File: src/rtl/pc_pkg.sv
// pc_pkg: shared definitions for the program-counter slice.
//   PC_ADDR_W     : default PC / address width
//   PC_RESET_ADDR : default PC value loaded on reset
//   sel_t         : next-PC source chosen by the per-edge priority logic
package pc_pkg;

  localparam int unsigned     PC_ADDR_W     = 32;
  localparam longint unsigned PC_RESET_ADDR = 0;

  typedef enum logic [2:0] {
    SEL_HOLD      = 3'd0,  // stalled: everything holds
    SEL_SEQ       = 3'd1,  // pc + STEP
    SEL_JUMP      = 3'd2,  // relative or absolute jump
    SEL_CALL      = 3'd3,  // push return address, then jump
    SEL_RET       = 3'd4,  // pop RAS top into the PC
    SEL_RET_EMPTY = 3'd5   // return with empty RAS: sequential step + underflow
  } sel_t;

endpackage

File: src/rtl/pc_ras_stack.sv
// ras_stack: circular return-address stack.
//   clk, reset      : clock and asynchronous active-high reset (pointer/count only)
//   push, push_data : write push_data as the new top; when full, the oldest
//                     entry is overwritten and the count saturates at DEPTH
//   pop             : discard the top entry (caller guarantees not empty)
//   top_data        : current top entry
//   count           : number of valid entries (0..DEPTH)
//   full, empty     : count == DEPTH / count == 0
module ras_stack #(
  parameter int unsigned DEPTH = 4,
  parameter int unsigned W     = 32
) (
  input  logic                       clk,
  input  logic                       reset,
  input  logic                       push,
  input  logic [W-1:0]               push_data,
  input  logic                       pop,
  output logic [W-1:0]               top_data,
  output logic [$clog2(DEPTH):0]     count,
  output logic                       full,
  output logic                       empty
);

  localparam int unsigned PW = $clog2(DEPTH);
  localparam int unsigned CW = PW + 1;

  logic [W-1:0]  r_mem [DEPTH];
  logic [PW-1:0] r_ptr;    // next free slot; top lives at r_ptr-1
  logic [CW-1:0] r_count;
  logic [PW-1:0] w_top_idx;

  // With a power-of-2 depth the slot after the newest is also the oldest,
  // so a push into a full stack naturally overwrites the oldest entry.
  assign w_top_idx = r_ptr - PW'(1);
  assign top_data  = r_mem[w_top_idx];
  assign count     = r_count;
  assign full      = (r_count == CW'(DEPTH));
  assign empty     = (r_count == '0);

  always_ff @(posedge clk) begin
    if (push) begin
      r_mem[r_ptr] <= push_data;
    end
  end

  always_ff @(posedge clk or posedge reset) begin
    if (reset) begin
      r_ptr   <= '0;
      r_count <= '0;
    end else if (push) begin
      r_ptr <= r_ptr + PW'(1);
      if (!full) begin
        r_count <= r_count + CW'(1);
      end
    end else if (pop) begin
      r_ptr   <= r_ptr - PW'(1);
      r_count <= r_count - CW'(1);
    end
  end

endmodule

File: src/rtl/pc_unit.sv
// pc_unit: fetch-stage program counter with stall, jumps and call/return.
//   clk, reset         : clock and asynchronous active-high reset
//   stall              : freeze PC, RAS and redirect; requests are dropped
//   jump_en/jump_abs   : jump; absolute target or offset added to the PC
//   jump_target        : target or two's-complement offset (also used by call)
//   call_en, ret_en    : push pc+STEP and jump / pop RAS top into the PC
//   flag_clr           : clear sticky flags (a same-cycle set wins)
//   addr, redirect     : registered PC and "addr is non-sequential" marker
//   ras_count          : valid RAS entries
//   ras_overflow/underflow : sticky RAS error flags
module pc_unit
  import pc_pkg::*;
#(
  parameter int unsigned        ADDR_W     = PC_ADDR_W,
  parameter int unsigned        STEP       = 1,
  parameter logic [ADDR_W-1:0]  RESET_ADDR = ADDR_W'(PC_RESET_ADDR),
  parameter int unsigned        RAS_DEPTH  = 4
) (
  input  logic                         clk,
  input  logic                         reset,
  input  logic                         stall,
  input  logic                         jump_en,
  input  logic                         jump_abs,
  input  logic [ADDR_W-1:0]            jump_target,
  input  logic                         call_en,
  input  logic                         ret_en,
  input  logic                         flag_clr,
  output logic [ADDR_W-1:0]            addr,
  output logic                         redirect,
  output logic [$clog2(RAS_DEPTH):0]   ras_count,
  output logic                         ras_overflow,
  output logic                         ras_underflow
);

  logic [ADDR_W-1:0] r_pc;
  logic              r_redirect;
  logic              r_ovf;
  logic              r_unf;

  sel_t              w_sel;
  logic [ADDR_W-1:0] w_seq_pc;
  logic [ADDR_W-1:0] w_jump_pc;
  logic [ADDR_W-1:0] w_pc_next;
  logic              w_redirect_next;
  logic [ADDR_W-1:0] w_ras_top;
  logic              w_ras_full;
  logic              w_ras_empty;
  logic              w_push;
  logic              w_pop;
  logic              w_ovf_set;
  logic              w_unf_set;

  // Modulo-2^ADDR_W arithmetic; a negative offset is just a wrapped add.
  assign w_seq_pc  = r_pc + ADDR_W'(STEP);
  assign w_jump_pc = jump_abs ? jump_target : (r_pc + jump_target);

  ras_stack #(
    .DEPTH (RAS_DEPTH),
    .W     (ADDR_W)
  ) u_ras (
    .clk       (clk),
    .reset     (reset),
    .push      (w_push),
    .push_data (w_seq_pc),
    .pop       (w_pop),
    .top_data  (w_ras_top),
    .count     (ras_count),
    .full      (w_ras_full),
    .empty     (w_ras_empty)
  );

  // Priority: stall > ret > call > jump > sequential. A simultaneous
  // call is dropped behind ret, so nothing is pushed and no flag is set.
  always_comb begin
    w_sel = SEL_SEQ;
    if (stall) begin
      w_sel = SEL_HOLD;
    end else if (ret_en) begin
      w_sel = w_ras_empty ? SEL_RET_EMPTY : SEL_RET;
    end else if (call_en) begin
      w_sel = SEL_CALL;
    end else if (jump_en) begin
      w_sel = SEL_JUMP;
    end
  end

  always_comb begin
    w_pc_next       = w_seq_pc;
    w_redirect_next = 1'b0;
    unique case (w_sel)
      SEL_HOLD: begin
        w_pc_next       = r_pc;
        w_redirect_next = r_redirect;
      end
      SEL_JUMP, SEL_CALL: begin
        w_pc_next       = w_jump_pc;
        w_redirect_next = 1'b1;
      end
      SEL_RET: begin
        w_pc_next       = w_ras_top;
        w_redirect_next = 1'b1;
      end
      default: begin
        w_pc_next       = w_seq_pc;
        w_redirect_next = 1'b0;
      end
    endcase
  end

  assign w_push    = (w_sel == SEL_CALL);
  assign w_pop     = (w_sel == SEL_RET);
  assign w_ovf_set = w_push && w_ras_full;
  assign w_unf_set = (w_sel == SEL_RET_EMPTY);

  always_ff @(posedge clk or posedge reset) begin
    if (reset) begin
      r_pc       <= RESET_ADDR;
      r_redirect <= 1'b0;
      r_ovf      <= 1'b0;
      r_unf      <= 1'b0;
    end else begin
      r_pc       <= w_pc_next;
      r_redirect <= w_redirect_next;
      // A set event in the same cycle as flag_clr wins.
      if (w_ovf_set) begin
        r_ovf <= 1'b1;
      end else if (flag_clr) begin
        r_ovf <= 1'b0;
      end
      if (w_unf_set) begin
        r_unf <= 1'b1;
      end else if (flag_clr) begin
        r_unf <= 1'b0;
      end
    end
  end

  assign addr          = r_pc;
  assign redirect      = r_redirect;
  assign ras_overflow  = r_ovf;
  assign ras_underflow = r_unf;

endmodule

File: config.mk
export PLATFORM = ihp-sg13g2
export DESIGN_NAME = pc_unit
export DESIGN_NICKNAME = d
export VERILOG_FILES = /design/src/rtl/pc_pkg.sv /design/src/rtl/pc_ras_stack.sv /design/src/rtl/pc_unit.sv
export SDC_FILE = /design/constraint.sdc
export NUM_CORES = 1
export LEC_CHECK = 0
export BUFFER_PORTS_ARGS = -buffer_cell sg13g2_buf_2
export CAP_MARGIN = 20
export CELL_PAD_IN_SITES_DETAIL_PLACEMENT = 1
export CELL_PAD_IN_SITES_GLOBAL_PLACEMENT = 2
export CORE_UTILIZATION = 25
export DETAILED_ROUTE_END_ITERATION = 12
export GPL_ROUTABILITY_DRIVEN = 0
export PLACE_DENSITY_LB_ADDON = 0.1
export SYNTH_ARGS = -nofsm -noshare
export SYNTH_HDL_FRONTEND = slang
export SYNTH_SLANG_ARGS = --single-unit
File: constraint.sdc
create_clock -name clk -period 5.65 [get_ports clk]
set_input_delay 0.2825 -clock clk [delete_from_list [all_inputs] [get_ports clk]]
set_output_delay 0.2825 -clock clk [all_outputs]
set_load 0.1 [all_outputs]
[Yosys cells after proc, flatten, opt, wreduce, memory -nomap -nowiden]
Memory sizes are Yosys's and may differ from the RTL's.
Cells that the tools add are included.
Storage, ports and cells
  logic and storage cells: 46
  bits of input ports: 40
  output and inout bits: 38
  RAM bits: 128
  register bits: 40
  memories: 1
Operators by class
  add/sub/neg operators: 6
  reduce and logical (&&, ||, !) cells: 9
  muxes and demuxes: 18
  equality and inequality tests: 6
Memories
  u_ras.r_mem: depth 4, width 32, read ports 1, clocked after Yosys merged registers in 0, wr ports 1, line pc_ras_stack.sv:27  | logic [W-1:0] r_mem [DEPTH];
Operators by type and width (number)
  $pmux W32 S3: 1
  $add A32 B1 Y32 const B: 1
  $add A32 B32 Y32: 1
  $mux W32: 1
  $mux W3: 5
  $eq A3 B3 Y1 const B: 3
  $mux W2: 4
  $eq A3 B2 Y1 const B: 2
  $logic_not A3 Y1: 2
  $mux W1: 6
  $reduce_bool A2 Y1: 3
  $add A3 B1 Y3 const B: 1
  $reduce_or A3 Y1: 1
  $sub A3 B1 Y3 const B: 1
  $add A2 B1 Y2 const B: 1
  $ne A2 B2 Y1 const B: 1
  $pmux W1 S2: 1
  $reduce_and A2 Y1: 1
  $reduce_or A2 Y1: 1
  $sub A2 B1 Y2 const B: 1
  $logic_and A1 B1 Y1: 1

[Logic depth before layout (Yosys ltp)]
Gate-level depths: netlist of run 1.
  depth in word-level cells: 7
  depth in mapped cells: 17
  gate-level depth less buffers: 14

[By module]
Synthesis of run 1 repeated with hierarchy kept, for this count alone.
Unflattened totals
  cells, all modules: 1044
  area total of the unflattened synthesis: 19236.8 µm²
By module, submodules not included
  ras_stack: times used 1, sequential area each 6515.5 µm², cells an instance 342, area an instance 10726.7 µm²
  pc_unit: times used 1, sequential area each 1714.6 µm², cells an instance 702, area an instance 8510.0 µm²

[Least setup slack after synthesis of run 1]
No wires, ideal clock.
  path type: register to register
  start: reg r_pc[2], in the netlist addr[2]
  end: reg r_pc[31], in the netlist addr[31]
  slack: 2.729 ns
  buffers on the path: 3
  stages on the path, launching flop included: 17
  arrival: 2.797 ns
  required time: 5.526 ns
  period minus slack after synthesis: 2.921 ns
  setup time: 0.124 ns
  cells stage by stage: dfrbpq_1 buf_16 and4_1 buf_4 nand4_1 nor3_2 and4_2 and3_2 nand2_2 nor4_2 and2_2 and3_2 buf_8 nand4_1 a21oi_1 o21ai_1 or4_1
Between the ends
  longest elaborated chain between the ends: 3
  elaborated cells between the ends (all ways): 4
  classes of those cells: add/sub (2); mux (2)
Ends and longest elaborated chain
  from (decl): line pc_unit.sv:35  | logic [ADDR_W-1:0] r_pc;
  from (signal assigned): line pc_unit.sv:122  | r_pc <= w_pc_next;
  $add A32 B32 Y32: line pc_unit.sv:55  | assign w_jump_pc = jump_abs ? jump_target : (r_pc + jump_target);
  $mux W32: line pc_unit.sv:55
  $pmux W32 S3 *: line pc_unit.sv:90  | unique case (w_sel)
Every way passes the cells marked *; elsewhere a longest branch is shown, timed or not.
A chain may end at the register's enable or synchronous reset.

[Worst setup path after layout of run 1]
  start: reg r_pc[1], in the netlist addr[1]
  end: reg r_pc[22], in the netlist addr[22]
Same word-level chain as after synthesis.

==> reports/results.tsv, run 1 <==
stage	metric	value	unit
outcome	run status	finished, violations left	
outcome	violated checks	max-fanout violations	
synthesis	Yosys top cell area share	44.4	%
clocking	CTS H-tree lvls	5	
pwr	PD cells	282	nW/um2
pwr	Sw Share	33.2	%
worst_hold_path	Hold Crit Class	in -> reg	
synthesis	synth cell count leaders	nand2_1 (171), dfrbpq_1 (168), o21ai_1 (164), nor2_1 (117), buf_1 (73)	
final_layout	post-route cell area	21100	um2
sta	clk_skew	0.00533	ns
synthesis	Yosys warnings	1	
synthesis	Cells after Synth	1130	
pwr	sequential power share	43.5	%
pwr	Overall Power	5960	uW
sta	normalized max-slew margin	76.5	%
detailed_routing	Final ANT Viol Nets	0	
worst_setup_path	Required @ worst endpoint	5.90	ns
pwr	leak pwr	3.22	uW
clocking	root buffer cell	buf_8	
detailed_routing	routed wire length	45.1	mm
final_layout	ratio of cells with drive above 1 in the final layout	9.60	%
clocking	CTS tree	built	
worst_setup_path	Startpoint Class	register	
synthesis	cell with the most instances after synthesis	nand2_1	
run	maxcap violations	0	
worst_setup_path	Critical Path End Type	register	
synthesis	Distinct cells, synth	38	
sta	Slew Viols, Final	0	
clocking	CTS Buf Count	49	
synthesis	simple-gate share of the synthesized area	18.1	%
worst_setup_path	CP Class	reg -> reg	
global_routing	overall routing resource usage	6.27	%
clocking	Post-CTS Setup Bufs	0	
pwr	clock share of power	21.3	%
final_layout	diodes inserted	0	
global_routing	gr ovfl total	0	
floorplan	Well Taps	0	
sta	max-fanout violation count	1	
place	post-DP HPWL	35.6	mm
clocking	Clk Latency, worst-skew pair	0.38	ns
sta	Worst-Margin Slew	0.590	ns
detailed_routing	DR iter-0 viols	336	
final_layout	Area growth syn-to-layout	13.9	%
final_layout	fill count	5312	
global_routing	vias in the first global route	9031	
clocking	Clock Sinks	168	
global_routing	GRT Max-Usage Layer	Metal2	
sta	share of the clock period used by the worst path	53.6	%
floorplan	core area	72900	um2
clocking	Max Root-Sink Buffers	3	
worst_setup_path	Arr. time, crit path	3.28	ns
sta	final hold violation count	0	
sta	Peak Freq	330	MHz
sta	Setup TNS Final	0	ns
detailed_routing	vias per cell	6.05	
floorplan	row cnt	71	
pwr	power share of the combinational group	35.2	%
final_layout	Core Util, Final	29.0	%
global_routing	first-pass GRT wire length	67.2	mm
worst_setup_path	crit-path cells	buf_1 > nor2_1 > o21ai_1 > a21oi_1 > o21ai_1 > a21o_1 > a21o_1 > a21o_1 > a21oi_1 > a221oi_1 > or3_1 > nand3_1 > xnor2_1 > a221oi_1 > o21ai_1	
pwr	design internal power	3980	uW
worst_setup_path	CP max stage cell	o21ai_1	
clocking	Resized cells post-CTS	0	
global_routing	GR Util Metal2	14.7	%
worst_setup_path	Largest stage delay, worst path	0.47	ns
synthesis	largest area contributor in the netlist	dfrbpq_1	
place	I/O Buffers	77	
pwr	Worst IR Drop VDD	0.00442	V
pwr	NetSw	1980	uW
worst_setup_path	crit-path leading delay family	compound AO/OA/AOI/OAI gates	
global_routing	initial antenna violation count	0	
global_routing	largest net degree at the start of global routing	17	
synthesis	synth top area cells	dfrbpq_1 (44%), o21ai_1 (8.0%), nand2_1 (6.7%)	
final_layout	post-layout net count	1419	
floorplan	die area	94500	um2
synthesis	largest family of logic cells by synthesized area	simple AND/OR/NAND/NOR gates	
sta	Worst Hold Margin	0.0468	ns
worst_setup_path	Buf/Inv on CP	1	
clocking	clk slew on worst S/H paths	0.03	ns
floorplan	io pins	78	
synthesis	Mapped Area	18500	um2
synthesis	Yosys reg bits	168	
floorplan	Die Ht	307	um
sta	RSZ-0062 raised after global routing	no	
synthesis	proportion of synthesized area in mux cells	6.87	%
synthesis	post-synthesis compound-gate area fraction	15.2	%
floorplan	Initial Utilization	25.4	%
sta	Final setup viols	0	
detailed_routing	Vias	8381	
synthesis	Main synth FF type	dfrbpq_1	
worst_setup_path	Max FO, Critical Path	6	
sta	Tmin final	3.03	ns
detailed_routing	DRT Pass-1 Iters	4	
detailed_routing	DRC Markers	0	
synthesis	register area share after synthesis	44.4	%
global_routing	Metal4 usage	0	%
detailed_routing	wire length per cell	32.6	um
synthesis	xor/xnor cell area share of the yosys netlist	7.28	%
synthesis	Mean Syn Cell Area	16.4	um2
clocking	CTS Hold Bufs	0	
floorplan	DIE WIDTH	307	um
global_routing	Metal3 Use GR	10.7	%
place	DP Area	19600	um2
[worst reg2reg max path: stages (launching register included)]
cell	delay, ns
dfrbpq_1	0.22
buf_1	0.17
nor2_1	0.09
o21ai_1	0.18
a21oi_1	0.12
o21ai_1	0.47
a21o_1	0.26
a21o_1	0.18
a21o_1	0.15
a21oi_1	0.12
a221oi_1	0.32
or3_1	0.19
nand3_1	0.09
xnor2_1	0.12
a221oi_1	0.16
o21ai_1	0.07
[power by group through the flow]
stage | Clock, uW | Sequential [uW] | Combinational [uW]
2_1_floorplan | 0 | 2900 | 1450
3_3_place_gp | 0 | 2620 | 2130
3_5_place_dp | 0 | 2620 | 2130
4_1_cts | 1300 | 2610 | 2150
5_1_grt | 1360 | 2650 | 2320
6_report | 1270 | 2590 | 2100
[placed cells by master, fill, tap and decap left out, drive strengths merged]
cell | netlist | layout
a221oi | 33 | 33
o21ai | 164 | 164
and4 | 4 | 4
xnor2 | 66 | 66
a21o | 12 | 12
mux4 | 32 | 32
nand3 | 22 | 22
a21oi | 59 | 59
tiehi | 1 | 128
buf | 109 | 229
xor2 | 27 | 27
a22oi | 15 | 15
nor2 | 117 | 117
nand3b | 4 | 4
dfrbpq | 168 | 168
or2 | 8 | 8
nand2 | 172 | 172
mux2 | 3 | 3
nand4 | 8 | 8
or3 | 3 | 3
and3 | 8 | 8
and2 | 14 | 14
or4 | 4 | 4
nor2b | 7 | 7
inv | 30 | 38
nand2b | 8 | 8
nor4 | 7 | 7
nor3 | 25 | 25
[area by class of cell]
cell class | count | area, um2 | share of cell area (%)
clock buffer | 49 | 1500 | 7.12
tie | 128 | 929 | 4.40
sequential | 168 | 8230 | 39.0
multi-input combinational | 822 | 8800 | 41.7
clock inverter | 8 | 43.5 | 0.206
inverter | 30 | 163 | 0.773
timing repair buffer | 180 | 1450 | 6.85
[per-layer routing]
layer | up-vias | wire length (um) | part of all wire (%)
Metal5 | - | 0 | 0
Metal4 | 0 | 232 | 0.51
Metal3 | 33 | 21100 | 47
Metal2 | 3912 | 23800 | 53
Metal1 | 4436 | - | -
[per-stage QoR]
| step | setup WS (ns) | instances |
|---|---|---|
| finish | 2.62 | 1385 |
| global route | 2.32 | 1385 |
| CTS | 2.59 | 1385 |
| detailed placement | 2.60 | 1328 |
| global placement | 2.61 | 1328 |
| floorplan | 2.73 | 1257 |
[sequential cells by signal (all words and copies together), names as in the netlist]
| name | cells |
|---|---|
| u_ras.r_mem | 128 |
| addr | 32 |
| u_ras.count | 3 |
| u_ras.r_ptr | 2 |
| ras_overflow | 1 |
| ras_underflow | 1 |
| redirect | 1 |
[worst paths after layout]
| check | startpoint | end | slack [ns] | cells after the start |
|---|---|---|---|---|
| setup / recovery | addr[1] | addr[22] | 2.62 | 15 |
| min in group asynchronous | reset | addr[31] | 0.16 | 2 |
| setup reg to reg | addr[1] | addr[22] | 2.62 | 15 |
| hold reg to reg | u_ras.r_mem[1][22] | u_ras.r_mem[1][22] | 0.28 | 2 |
| hold / removal | flag_clr | ras_overflow | 0.05 | 2 |
| max in group asynchronous | reset | addr[9] | 4.62 | 5 |
[cell families after synthesis]
kind of cell,count (synthesis)
xor gates and xnor gates,93
other,1
AOI/OAI and AO/OA,283
and+or+nand+nor,411
DFF,168
muxes,35
buffers and inverters,139
(Power assumes the default switching activity.)
==> run 2, diff against run 1 <==
==> constraint.sdc (replaced) <==
create_clock -name clk -period 3.15 [get_ports clk]
set_input_delay 0.1575 -clock clk [delete_from_list [all_inputs] [get_ports clk]]
set_output_delay 0.1575 -clock clk [all_outputs]
set_load 0.1 [all_outputs]
==> run 2 against run 1 <==
Effect of this change: the run still ends with max-fanout violations unresolved; wire length barely moved; first-iteration DRC count fell by 18%; critical path depth fell by 1; final area rose by 0.77%; combinational power rose by 78%; die area did not move; critical endpoint is now addr[31].
==> reports/results.tsv, run 2 (synthesis results as in run 1) <==
stage	metric	value	unit	change
worst_setup_path	FF-to-FF Start	addr[2]		was addr[1]
floorplan	DIE WIDTH	307	um	unchanged
global_routing	initial antenna violation count	0		unchanged
global_routing	overall routing resource usage	6.33	%	was 6.27%
detailed_routing	DRC Markers	0		unchanged
pwr	Sw Share	33.0	%	was 33.2%
detailed_routing	WL Metal2	24.0	mm	was 23.8 mm
run	maxcap violations	0		unchanged
clocking	Clock Sinks	168		unchanged
floorplan	io pins	78		unchanged
pwr	Overall Power	10700	uW	was 5960 uW
sta	Slew Viols, Final	0		unchanged
pwr	Worst IR Drop VDD	0.00534	V	was 0.00442 V
global_routing	vias in the first global route	9205		was 9031
sta	RSZ-0062 raised after global routing	no		unchanged
detailed_routing	Final ANT Viol Nets	0		unchanged
sta	final hold violation count	0		unchanged
pwr	NetSw	3530	uW	was 1980 uW
pwr	PD cells	502	nW/um2	was 282 nW/um2
floorplan	Well Taps	0		unchanged
sta	max-fanout violation count	1		unchanged
place	post-DP HPWL	35.6	mm	about the same
worst_setup_path	Buf/Inv on CP	1		unchanged
sta	share of the clock period used by the worst path	88.9	%	was 53.6%
worst_setup_path	Startpoint Class	register		unchanged
sta	Peak Freq	357	MHz	was 330 MHz
final_layout	Largest register FFs	128		unchanged
detailed_routing	DR iter-0 viols	276		was 336
worst_setup_path	crit-path cells	and4_1 > nand4_1 > buf_2 > nor3_2 > and4_2 > and3_2 > nand2_2 > nor4_2 > and2_2 > and3_2 > nand4_1 > a21oi_1 > o21ai_1 > or4_1		was buf_1 > nor2_1 > o21ai_1 > a21oi_1 > o21ai_1 > a21o_1 > a21o_1 > a21o_1 > a21oi_1 > a221oi_1 > or3_1 > nand3_1 > xnor2_1 > a221oi_1 > o21ai_1
worst_setup_path	Arr. time, crit path	3.06	ns	was 3.28 ns
worst_setup_path	CP Class	reg -> reg		unchanged
detailed_routing	Metal3 wire len	21.0	mm	was 21.1 mm
worst_setup_path	Largest stage delay, worst path	0.27	ns	was 0.47 ns
detailed_routing	vias per cell	5.99		was 6.05
worst_setup_path	crit-path leading delay family	simple AND/OR/NAND/NOR gates		was compound AO/OA/AOI/OAI gates
floorplan	Die Ht	307	um	unchanged
worst_setup_path	Required @ worst endpoint	3.41	ns	was 5.90 ns
sta	Tmin final	2.80	ns	was 3.03 ns
floorplan	row cnt	71		unchanged
final_layout	diodes inserted	0		unchanged
final_layout	Core Util, Final	29.2	%	was 29.0%
place	I/O Buffers	77		unchanged
pwr	design internal power	7150	uW	was 3980 uW
sta	Setup TNS Final	0	ns	unchanged
worst_hold_path	Hold EP	addr[28]		was ras_overflow
final_layout	Top reg by flops	u_ras.r_mem		unchanged
clocking	clk slew on worst S/H paths	0.03	ns	about the same
clocking	CTS H-tree lvls	5		unchanged
sta	Worst-Margin Slew	0.475	ns	was 0.590 ns
pwr	power share of the combinational group	34.9	%	was 35.2%
floorplan	Initial Utilization	25.4	%	unchanged
worst_setup_path	Critical Path End Type	register		unchanged
global_routing	first-pass GRT wire length	67.9	mm	was 67.2 mm
sta	normalized max-slew margin	81.1	%	was 76.5%
floorplan	die area	94500	um2	unchanged
final_layout	commonest non-fill, non-tap cell in the layout	nand2_1		unchanged
pwr	clock share of power	21.2	%	was 21.3%
worst_setup_path	CP max stage cell	and4_1		was o21ai_1
detailed_routing	wire length per cell	32.1	um	was 32.6 um
worst_setup_path	r2r setup slk	0.35	ns	was 2.62 ns
sta	Final setup viols	0		unchanged
clocking	CTS Buf Count	49		unchanged
clocking	root buffer cell	buf_8		unchanged
global_routing	gr ovfl total	0		unchanged
pwr	leak pwr	3.22	uW	about the same
worst_hold_path	Hold Crit Class	in -> reg		unchanged
pwr	sequential power share	43.8	%	was 43.5%
detailed_routing	DRT Pass-1 Iters	4		unchanged
clocking	Clk Latency, worst-skew pair	0.38	ns	about the same
final_layout	most frequent cells in the layout	nand2_1 (171), dfrbpq_1 (168), o21ai_1 (164), tiehi (128), nor2_1 (117)		unchanged
final_layout	ratio of cells with drive above 1 in the final layout	9.76	%	was 9.60%
final_layout	post-layout net count	1438		was 1419
outcome	run status	finished, violations left		unchanged
clocking	Max Root-Sink Buffers	3		unchanged
clocking	CTS tree	built		unchanged
worst_hold_path	Hold Path Origin	jump_target[28]		was flag_clr
outcome	violated checks	max-fanout violations		unchanged
worst_setup_path	Worst Reg-to-Reg Cells	14		was 15
sta	clk_skew	0.00670	ns	was 0.00533 ns
global_routing	largest net degree at the start of global routing	17		unchanged
detailed_routing	Vias	8403		was 8381
detailed_routing	DR WL Metal4	161	um	was 232 um
detailed_routing	routed wire length	45.1	mm	about the same
worst_hold_path	WHS Path Cells	3		was 2
worst_setup_path	capturing point of the worst reg2reg path	addr[31]		was addr[22]
floorplan	core area	72900	um2	unchanged
worst_setup_path	Max FO, Critical Path	8		was 6
final_layout	Area growth syn-to-layout	14.7	%	was 13.9%
run 2: changes by cell type in the layout (fill, tap and decap cells not counted), sizes merged:
cell,delta
dlygate4sd3,+2
buf,+17
run 2: cell type report:
cell class	count	area (um2)
sequential	168	8230
tie	128	929
multi-input combinational	822	8800
clock inverter	8	43.5
inverter	30	163
timing repair buffer	199	1610
fill	5295	51600
clock buffer	49	1500
run 2: repair_timing:
item	4_1_cts	5_1_grt
setup endpoints to repair	0	2
gates resized for setup	0	0
setup buffers	0	3
endpoints found under the hold margin	2	0
hold buffers	2	0
run 2: power by group through the flow:
stage / Combinational, uW / Sequential [uW] / Clock (uW)
5_1_grt: 4130 / 4790 / 2410
3_5_place_dp: 3780 / 4730 / 0
2_1_floorplan: 2600 / 5200 / 0
3_3_place_gp: 3770 / 4730 / 0
6_report: 3730 / 4680 / 2260
4_1_cts: 3800 / 4700 / 2310
run 2: worst max path at each step:
stage	start	to	slack, ns	depth (start not counted)
6_report	addr[2]	addr[31]	0.35	14
5_1_grt	addr[15]	addr[30]	0.06	14
4_1_cts	addr[2]	addr[31]	0.20	13
3_5_place_dp	addr[2]	addr[31]	0.20	13
3_3_place_gp	addr[2]	addr[31]	0.24	14
2_1_floorplan	addr[2]	addr[31]	0.23	16
run 2: per-stage QoR:
step	setup WS [ns]	hold slack (ns)	std cells	instance area, um2
2_1_floorplan	0.229	0.231	1257	19500
5_1_grt	0.0551	0.0363	1404	21300
6_report	0.349	0.0588	1404	21300
3_3_place_gp	0.237	0.272	1342	19700
3_5_place_dp	0.201	0.275	1342	19700
4_1_cts	0.199	0.0319	1401	21300
run 2: tightest hold or removal path, delay by kind of cell:
family	cells	cell delay, ns
buffers and inverters	1	0.08
XOR/XNOR	1	0.10
AO/OA/AOI/OAI	1	0.06
run 2: per-layer routing:
metal	track usage, %	part of all wire, %
Metal2	15.0	53
Metal5	0	0
Metal3	10.7	46
Metal4	0	0.36
==> run 3, diff against run 2 <==
--- a/config.mk
+++ b/config.mk
@@ -10,8 +10,10 @@
 export CELL_PAD_IN_SITES_DETAIL_PLACEMENT = 1
 export CELL_PAD_IN_SITES_GLOBAL_PLACEMENT = 2
 export CORE_UTILIZATION = 25
+export CTS_BUF_LIST = sg13g2_buf_16
 export DETAILED_ROUTE_END_ITERATION = 12
 export GPL_ROUTABILITY_DRIVEN = 0
+export MAX_ROUTING_LAYER = Metal4
 export PLACE_DENSITY_LB_ADDON = 0.1
 export SYNTH_ARGS = -nofsm -noshare
 export SYNTH_HDL_FRONTEND = slang
==> run 3 against run 2 <==
Effect of this change: the flow still finishes with violations (max-fanout violations); sequential power barely moved; die area did not move; core utilization rose by 0.96 points; first-iteration DRC count rose by 3.3%; global-route usage rose by 2.4 points; register-to-register slack improved by 0.02 ns; via count fell by 0.25%; wire length barely moved; critical path depth did not move; combinational power barely moved; setup slack improved by 0.022 ns; cell count barely moved.
==> reports/results.tsv, run 3 (synthesis results as in run 1) <==
stage	metric	value	unit	change
floorplan	io pins	78		unchanged
final_layout	most frequent cells in the layout	nand2_1 (171), dfrbpq_1 (168), o21ai_1 (164), tiehi (128), nor2_1 (117)		unchanged
place	post-DP HPWL	35.6	mm	unchanged
sta	share of the clock period used by the worst path	88.2	%	was 88.9%
sta	final hold violation count	0		unchanged
global_routing	first-pass GRT wire length	67.8	mm	was 67.9 mm
floorplan	die area	94500	um2	unchanged
floorplan	Well Taps	0		unchanged
final_layout	Top reg by flops	u_ras.r_mem		unchanged
final_layout	post-layout net count	1437		was 1438
final_layout	Largest register FFs	128		unchanged
pwr	Worst IR Drop VDD	0.00535	V	was 0.00534 V
floorplan	DIE WIDTH	307	um	unchanged
clocking	CTS Buf Count	49		unchanged
global_routing	largest net degree at the start of global routing	17		unchanged
sta	Setup TNS Final	0	ns	unchanged
worst_setup_path	r2r setup slk	0.37	ns	was 0.35 ns
floorplan	core area	72900	um2	unchanged
place	I/O Buffers	77		unchanged
worst_setup_path	Startpoint Class	register		unchanged
pwr	Sw Share	31.6	%	was 33.0%
global_routing	gr ovfl total	0		unchanged
sta	Final setup viols	0		unchanged
outcome	violated checks	max-fanout violations		unchanged
clocking	CTS H-tree lvls	5		unchanged
pwr	power share of the combinational group	32.3	%	was 34.9%
clocking	root buffer cell	buf_16		was buf_8
sta	RSZ-0062 raised after global routing	no		unchanged
final_layout	diodes inserted	0		unchanged
detailed_routing	WL Metal2	24.2	mm	was 24.0 mm
detailed_routing	vias per cell	5.97		was 5.99
worst_hold_path	WHS Path Cells	3		unchanged
pwr	leak pwr	3.20	uW	was 3.22 uW
sta	clk_skew	0.00743	ns	was 0.00670 ns
detailed_routing	DR WL Metal4	26	um	was 161 um
sta	Worst-Margin Slew	0.465	ns	was 0.475 ns
global_routing	vias in the first global route	9236		was 9205
pwr	PD cells	526	nW/um2	was 502 nW/um2
clocking	Max Root-Sink Buffers	3		unchanged
worst_setup_path	FF-to-FF Start	addr[2]		unchanged
final_layout	commonest non-fill, non-tap cell in the layout	nand2_1		unchanged
global_routing	initial antenna violation count	0		unchanged
worst_setup_path	Arr. time, crit path	2.95	ns	was 3.06 ns
worst_setup_path	crit-path cells	and4_1 > nand4_1 > buf_2 > nor3_2 > and4_2 > and3_2 > nand2_2 > nor4_2 > and2_2 > and3_2 > nand4_1 > a21oi_1 > o21ai_1 > or4_1		unchanged
worst_hold_path	Hold EP	ras_underflow		was addr[28]
clocking	Clock Sinks	168		unchanged
final_layout	Core Util, Final	30.1	%	was 29.2%
detailed_routing	DRC Markers	0		unchanged
run	maxcap violations	0		unchanged
floorplan	Initial Utilization	25.4	%	unchanged
outcome	run status	finished, violations left		unchanged
detailed_routing	DRT Pass-1 Iters	4		unchanged
detailed_routing	routed wire length	45.1	mm	about the same
clocking	CTS tree	built		unchanged
sta	max-fanout violation count	1		unchanged
detailed_routing	Final ANT Viol Nets	0		unchanged
pwr	NetSw	3650	uW	was 3530 uW
clocking	Resized cells post-CTS	0		unchanged
worst_setup_path	Critical Path End Type	register		unchanged
worst_setup_path	Largest stage delay, worst path	0.27	ns	about the same
worst_hold_path	Hold Path Origin	ret_en		was jump_target[28]
sta	Peak Freq	360	MHz	was 357 MHz
floorplan	Die Ht	307	um	unchanged
final_layout	Area growth syn-to-layout	18.5	%	was 14.7%
clocking	clk slew on worst S/H paths	0.02	ns	was 0.03 ns
worst_setup_path	Worst Reg-to-Reg Cells	14		unchanged
final_layout	ratio of cells with drive above 1 in the final layout	9.76	%	about the same
worst_setup_path	Max FO, Critical Path	8		unchanged
worst_setup_path	Required @ worst endpoint	3.32	ns	was 3.41 ns
detailed_routing	DR iter-0 viols	285		was 276
pwr	clock share of power	27.1	%	was 21.2%
worst_setup_path	CP Class	reg -> reg		unchanged
pwr	sequential power share	40.6	%	was 43.8%
global_routing	overall routing resource usage	8.72	%	was 6.33%
sta	normalized max-slew margin	81.5	%	was 81.1%
floorplan	row cnt	71		unchanged
sta	Slew Viols, Final	0		unchanged
pwr	design internal power	7900	uW	was 7150 uW
worst_hold_path	Hold Crit Class	in -> reg		unchanged
sta	Tmin final	2.78	ns	was 2.80 ns
detailed_routing	Metal3 wire len	20.9	mm	was 21.0 mm
detailed_routing	wire length per cell	32.2	um	was 32.1 um
worst_setup_path	CP max stage cell	and4_1		unchanged
detailed_routing	Vias	8382		was 8403
worst_setup_path	capturing point of the worst reg2reg path	addr[31]		unchanged
clocking	Clk Latency, worst-skew pair	0.29	ns	was 0.38 ns
-- run 3: cell count changes in the layout (fill, tap and decap cells not counted) --
cell,delta
buf_16,+33
buf_8,-33
dlygate4sd3_1,-1
-- run 3: layout make-up --
type	count	area [um2]
repair buffers	198	1590
clock buffers	49	2220
inverters	30	163
clock inverters	8	43.5
multi-input cells	822	8800
tie cells	128	929
flip-flops and latches	168	8230
fillers	5233	50900
-- run 3: stage by stage --
step | setup WS, ns | cells | total power [uW] | hold WS [ns] | area [um2]
floorplan | 0.229 | 1257 | 7810 | 0.231 | 19500
global placement | 0.237 | 1342 | 8500 | 0.272 | 19700
detailed placement | 0.201 | 1342 | 8510 | 0.275 | 19700
CTS | 0.198 | 1400 | 11700 | 0.0784 | 22000
global route | 0.0322 | 1403 | 12200 | 0.0962 | 22000
finish | 0.370 | 1403 | 11600 | 0.102 | 22000
-- run 3: worst max path at each step --
stage,slack [ns],endpoint,from,cells after the start
final,0.37,addr[31],addr[2],14
after global routing,0.03,addr[30],addr[15],14
after CTS,0.20,addr[31],addr[2],13
after detailed placement,0.20,addr[31],addr[2],13
after global placement,0.24,addr[31],addr[2],14
after floorplan,0.23,addr[31],addr[2],16
-- run 3: what timing repair did --
item                                    4_1_cts  5_1_grt
setup buffers                                 0        3
endpoints found under the hold margin         1        0
hold buffers                                  1        0
endpoints found under the setup margin        0        2
-- run 3: worst max-delay path: cells and delay by family (launching register included) --
kind	cells	cell delay [ns]
AND/OR/NAND/NOR	11	2.07
AO/OA/AOI/OAI	2	0.21
buffers and inverters	1	0.12
flip-flops	1	0.26
-- run 3: per-layer routing --
metal   GRT usage, %  vias to the layer above  share of wire (%)
Metal5             -                        -                  0
Metal4             0                        0              0.058
Metal3          10.6                       10                 46
Metal2          15.1                     3901                 54
Metal1             -                     4471                  -
-- run 3: power groups by stage --
stage	clock network (uW)	registers, uW	logic, uW
global route	3280	4790	4120
detailed placement	0	4730	3780
global placement	0	4730	3770
floorplan	0	5200	2600
CTS	3180	4710	3800
finish	3130	4690	3730
